`src/rtl/overture_debug_ctrl.sv`:
```
// Debug controller for a small CPU: host commands drive run/halt/step/reset,
// with a single PC breakpoint and a saturating run-cycle counter.
//
// state       | meaning
// RESETTING   | cpu_reset held high while rst_cnt counts down
// HALTED      | CPU stopped, accepting all commands
// RUNNING     | CPU free-running until HALT or breakpoint match
// STEPPING    | CPU runs exactly step_cnt cycles, commands blocked
module overture_debug_ctrl (
  input  logic        clk,
  input  logic        reset,
  input  logic        cmd_valid,
  output logic        cmd_ready,
  input  logic [2:0]  cmd_op,
  input  logic [7:0]  cmd_arg,
  input  logic [7:0]  pc,
  input  logic [7:0]  instr_debug,
  output logic        cpu_run,
  output logic        cpu_reset,
  output logic        halted,
  output logic        bp_hit,
  output logic [7:0]  last_instr,
  output logic [15:0] cycle_count
);

  typedef enum logic [1:0] {
    S_RESETTING = 2'd0,
    S_HALTED    = 2'd1,
    S_RUNNING   = 2'd2,
    S_STEPPING  = 2'd3
  } state_t;

  localparam logic [2:0] OP_RUN       = 3'd1;
  localparam logic [2:0] OP_HALT      = 3'd2;
  localparam logic [2:0] OP_STEP      = 3'd3;
  localparam logic [2:0] OP_SET_BP    = 3'd4;
  localparam logic [2:0] OP_CLR_BP    = 3'd5;
  localparam logic [2:0] OP_CPU_RESET = 3'd6;
  localparam logic [2:0] OP_CLR_COUNT = 3'd7;

  state_t      state, state_nxt;
  logic [1:0]  rst_cnt, rst_cnt_nxt;
  logic [7:0]  step_cnt, step_cnt_nxt;
  logic        bp_en, bp_en_nxt;
  logic [7:0]  bp_addr, bp_addr_nxt;
  logic        skip_flag;
  logic        cmd_acc;
  logic        bp_match;

  assign cmd_ready = (state == S_HALTED) || (state == S_RUNNING);
  assign halted    = (state == S_HALTED);
  assign cpu_reset = (state == S_RESETTING);
  assign cmd_acc   = cmd_valid && cmd_ready;
  // skip_flag lets a resume from the breakpoint address execute that instruction
  assign bp_match  = (state == S_RUNNING) && bp_en && (pc == bp_addr) && !skip_flag;

  always_comb begin
    state_nxt    = state;
    rst_cnt_nxt  = rst_cnt;
    step_cnt_nxt = step_cnt;
    bp_en_nxt    = bp_en;
    bp_addr_nxt  = bp_addr;
    cpu_run      = 1'b0;
    case (state)
      S_RESETTING: begin
        rst_cnt_nxt = rst_cnt - 2'd1;
        if (rst_cnt <= 2'd1) state_nxt = S_HALTED;
      end
      S_HALTED: begin
        if (cmd_acc) begin
          case (cmd_op)
            OP_RUN: state_nxt = S_RUNNING;
            OP_STEP: begin
              if (cmd_arg != 8'd0) begin
                step_cnt_nxt = cmd_arg;
                state_nxt    = S_STEPPING;
              end
            end
            OP_CPU_RESET: begin
              rst_cnt_nxt = 2'd2;
              state_nxt   = S_RESETTING;
            end
            default: ;
          endcase
        end
      end
      S_RUNNING: begin
        cpu_run = !bp_match;
        if (bp_match || (cmd_acc && cmd_op == OP_HALT)) state_nxt = S_HALTED;
      end
      S_STEPPING: begin
        cpu_run      = 1'b1;
        step_cnt_nxt = step_cnt - 8'd1;
        if (step_cnt <= 8'd1) state_nxt = S_HALTED;
      end
      default: state_nxt = S_RESETTING;
    endcase
    if (cmd_acc && cmd_op == OP_SET_BP) begin
      bp_addr_nxt = cmd_arg;
      bp_en_nxt   = 1'b1;
    end
    if (cmd_acc && cmd_op == OP_CLR_BP) bp_en_nxt = 1'b0;
  end

  always_ff @(posedge clk or negedge reset) begin
    if (!reset) begin
      state       <= S_RESETTING;
      rst_cnt     <= 2'd2;
      step_cnt    <= 8'd0;
      bp_en       <= 1'b0;
      bp_addr     <= 8'd0;
      skip_flag   <= 1'b0;
      bp_hit      <= 1'b0;
      last_instr  <= 8'd0;
      cycle_count <= 16'd0;
    end else begin
      state     <= state_nxt;
      rst_cnt   <= rst_cnt_nxt;
      step_cnt  <= step_cnt_nxt;
      bp_en     <= bp_en_nxt;
      bp_addr   <= bp_addr_nxt;
      skip_flag <= (state_nxt == S_RUNNING) && (state != S_RUNNING);
      bp_hit    <= bp_match;
      if ((state_nxt == S_HALTED) && ((state == S_RUNNING) || (state == S_STEPPING)))
        last_instr <= instr_debug;
      // clear wins over a concurrent increment
      if (cmd_acc && cmd_op == OP_CLR_COUNT)
        cycle_count <= 16'd0;
      else if (cpu_run && cycle_count != 16'hFFFF)
        cycle_count <= cycle_count + 16'd1;
    end
  end

endmodule

```
`config.mk`:
```
export PLATFORM = ihp-sg13g2
export DESIGN_NAME = overture_debug_ctrl
export DESIGN_NICKNAME = d
export VERILOG_FILES = /design/src/rtl/overture_debug_ctrl.sv
export SDC_FILE = /design/constraint.sdc
export NUM_CORES = 1
export LEC_CHECK = 0
export BUFFER_PORTS_ARGS = -buffer_cell sg13g2_buf_2
export CAP_MARGIN = 10
export CORE_AREA = 20 20 115 118
export DETAILED_ROUTE_END_ITERATION = 7
export DIE_AREA = 0 0 135 138
export PLACE_DENSITY_LB_ADDON = 0.25
export SLEW_MARGIN = 40
export SYNTH_ARGS = -nofsm -noshare
export SYNTH_HDL_FRONTEND = slang
export SYNTH_SLANG_ARGS = --single-unit
```
`constraint.sdc`:
```
create_clock -name clk -period 1.6 [get_ports clk]
set_clock_uncertainty 0.1 [all_clocks]
set_input_delay 0.24 -clock clk [delete_from_list [all_inputs] [get_ports clk]]
set_output_delay 0.24 -clock clk [all_outputs]
set_load 0.005 [all_outputs]
```
==> impl_metrics.yaml <==
critical_path:
  crit_path_end_kind: "output pin"
  worstSetupStartpointType: "flip-flop"
  required_ns: 1.26
  worstSetupPathType: "reg2out"
  critPathMaxFanout: 7
  arrival_ns: 1.16
timing:
  post-route-min-period_ns: 1.50
  hold_viol_final: 0
  fin_crit_sh_pct: 93.9
  setup_slack_ns: 0.0974
  drv_fanout: 0
  max_slew.worst_pin.slew_ns: 0.274
  slew_violations: 0
  finalSetupViolCount: 0
  rsz0062_at_grt: "false"
  clock.fmax_mhz: 666
  fin_setup_tns_ns: 0
  relSlewSlack_pct: 89.1
floorplan:
  taps: 0
  io_pins: 59
  initial_core_util_pct: 53.5
  die_height_um: 138
  core_area_sq_um: 8940
  die_width_um: 135
  dieArea_sq_um: 18600
  row_count: 25
drt:
  drc: 0
  wl_um: 8880
  drt_iter0_markers: 167
  vias: 2219
  ant_nets: 0
  first_pass_iters: 4
  routedWlPerCell_um: 24.4
  vias_per_cell: 6.10
clock_network:
  cts_tree: "built"
  hold_buffers: 0
  insertion_delay_ns: 0.23
  cts.sinks: 47
  path_clk_slew_ns: 0.05
  htreeDepth: 3
  cts-buffers-inserted: 9
  root_buffer: "buf_4"
  clk_path_buf_depth: 2
logic_synthesis:
  avgSynthCellArea_sq_um: 17.0
  netlist_instances: 282
  ys_seq_area_share_pct: 48.1
  synth_nets: 312
  yosysTopAreaCell: "dfrbpq_1"
  synthTopCellsByArea: "dfrbpq_1, mux2_1, and2_1"
  yosysUniqueCellTypes: 32
  synth-seq-cells: 47
  yosysWarnings: 1
  syn-cell-area_sq_um: 4780
  yosysTopAreaCellShare_pct: 48.1
status:
  status: "finished, final reports clean"
global_route:
  grt_max_degree: 9
  antenna_found_initial: 0
  grt_pass1_wl_um: 14000
  grt_use_total_pct: 6.73
  overflow: 0
  grt_pass1_vias: 2277
placed_design:
  place_hpwl_um: 7000
  portBuffers: 58
  gp_congestion: 0.497
  dp_slack_ns: 0.134
layout:
  syn_to_final_growth_pct: 15.1
  drive_gt1_share_pct: 22.0
  antennaDiodeCount: 0
  final_nets: 395
pwr:
  ir_worst_vdd_uv: 5010
  leakage_nw: 243
  powerDensity_nw_per_um2: 735
hold_path:
  hold_path.class: "in2reg"
flow_run:
  drv_cap: 0
-- metal layers --
metal   wire length, um  part of all wire [%]  vias to the layer above  global-route usage [%]
Metal1                -                     -                     1207                       -
Metal2             4700                    53                      965                    16.9
Metal3             3950                    44                       47                    10.6
Metal4              226                   2.5                        0                       0
Metal5                0                     0                        -                       0
-- timing repair --
item                       in CTS  in global routing
resized for setup               0                  2
setup buffers                   0                  6
setup endpoints to repair       0                  1
-- registers in the layout, indices dropped and copies added (netlist names) --
name	flops
rst_cnt	2
state	2
bp_en	1
bp_hit	1
bp_addr	8
last_instr	8
cycle_count	16
skip_flag	1
step_cnt	8
-- cells by family (layout without fill, tap and decap cells) --
logic type / count (synthesis) / count (layout) / share of synthesized area, %
buffers and inverters: 24 / 106 / 4.67
XOR/XNOR: 9 / 9 / 2.73
multiplexers: 21 / 21 / 7.97
flip-flops: 47 / 47 / 48.1
AO/OA/AOI/OAI: 45 / 45 / 9.48
AND/OR/NAND/NOR: 136 / 136 / 27.0
-- power by group --
group          switching, mW  internal [mW]  total, mW
registers              0.261           2.23       2.49
clock network          0.251          0.209      0.460
logic                  0.520          0.576       1.10
-- synth_stat cells --
cell type  count
dfrbpq_1      47
nor2_1        23
mux2_1        21
and2_1        19
o21ai_1       18
a21oi_1       17
nand2_1       17
nand3_1       15
nand4_1       14
inv_1         10
nor2b_1        9
nor3_1         9
a221oi_1       6
xor2_1         6
and4_1         5
buf_1          5
nor4_1         5
or3_1          5
and3_1         4
buf_4          4
buf_2          3
nand2b_1       3
xnor2_1        3
a22oi_1        2
and3_2         2
buf_8          2
nor3_2         2
or2_1          2
a21o_1         1
a21oi_2        1
nor2_2         1
nor4_2         1
-- worst max-delay path, cell delays in order, from the launching register on --
cell and delay, ns:
dfrbpq_1 0.21, nand2_1 0.09, nor4_2 0.15, nand4_1 0.18, buf_4 0.13, and2_1 0.09
buf_2 0.08
-- path summary, 6_finish.rpt --
kind                                          endpoint  depth (start not counted)  slack [ns]                    from
max                                            cpu_run                          6         0.1      state[1]$_DFF_PN0_
min                          last_instr[2]$_DFFE_PN0P_                          2        0.10          instr_debug[2]
max reg2reg                cycle_count[13]$_DFFE_PN0P_                          8        0.21      state[1]$_DFF_PN0_
min reg2reg                     bp_addr[4]$_DFFE_PN0P_                          2        0.20  bp_addr[4]$_DFFE_PN0P_
max in group asynchronous       bp_addr[1]$_DFFE_PN0P_                          3        0.84                   reset
min in group asynchronous           state[0]$_DFF_PN0_                          1        0.14                   reset
-- metrics by stage --
stage	utilization, %	area (sq um)	std cells	total power [mW]	hold WS [ns]
6_report	61.6	5510	364	4.05	0.100
4_1_cts	61.1	5460	358	4.07	0.0887
3_3_place_gp	59.6	5320	348	3.58	0.188
2_1_floorplan	-	4780	282	3.17	0.170
3_5_place_dp	59.6	5320	348	3.61	0.188
5_1_grt	61.6	5510	364	4.29	0.0697
-- layout make-up --
cell class	instances	area [sq um]
inverters	10	54.4
multi-input cells	211	2260
clock buffers	9	131
flip-flops and latches	47	2300
repair buffers	86	755
clock inverters	1	5.44
fillers	471	3430
-- layout by cell type, fill, tap and decap left out, types with 3 or more instances in the layout --
cell type  Yosys  final
buf_2          3     60
dfrbpq_1      47     46
nor2_1        23     23
buf_1          5     23
mux2_1        21     21
and2_1        19     19
o21ai_1       18     18
nand2_1       17     17
a21oi_1       17     17
nand3_1       15     15
nand4_1       14     14
buf_4          4     12
inv_1         10     11
nor2b_1        9      9
nor3_1         9      9
xor2_1         6      6
a221oi_1       6      6
nor4_1         5      5
and4_1         5      5
or3_1          5      5
and3_1         4      4
xnor2_1        3      3
nand2b_1       3      3
Power figures use the tool's default switching activity.
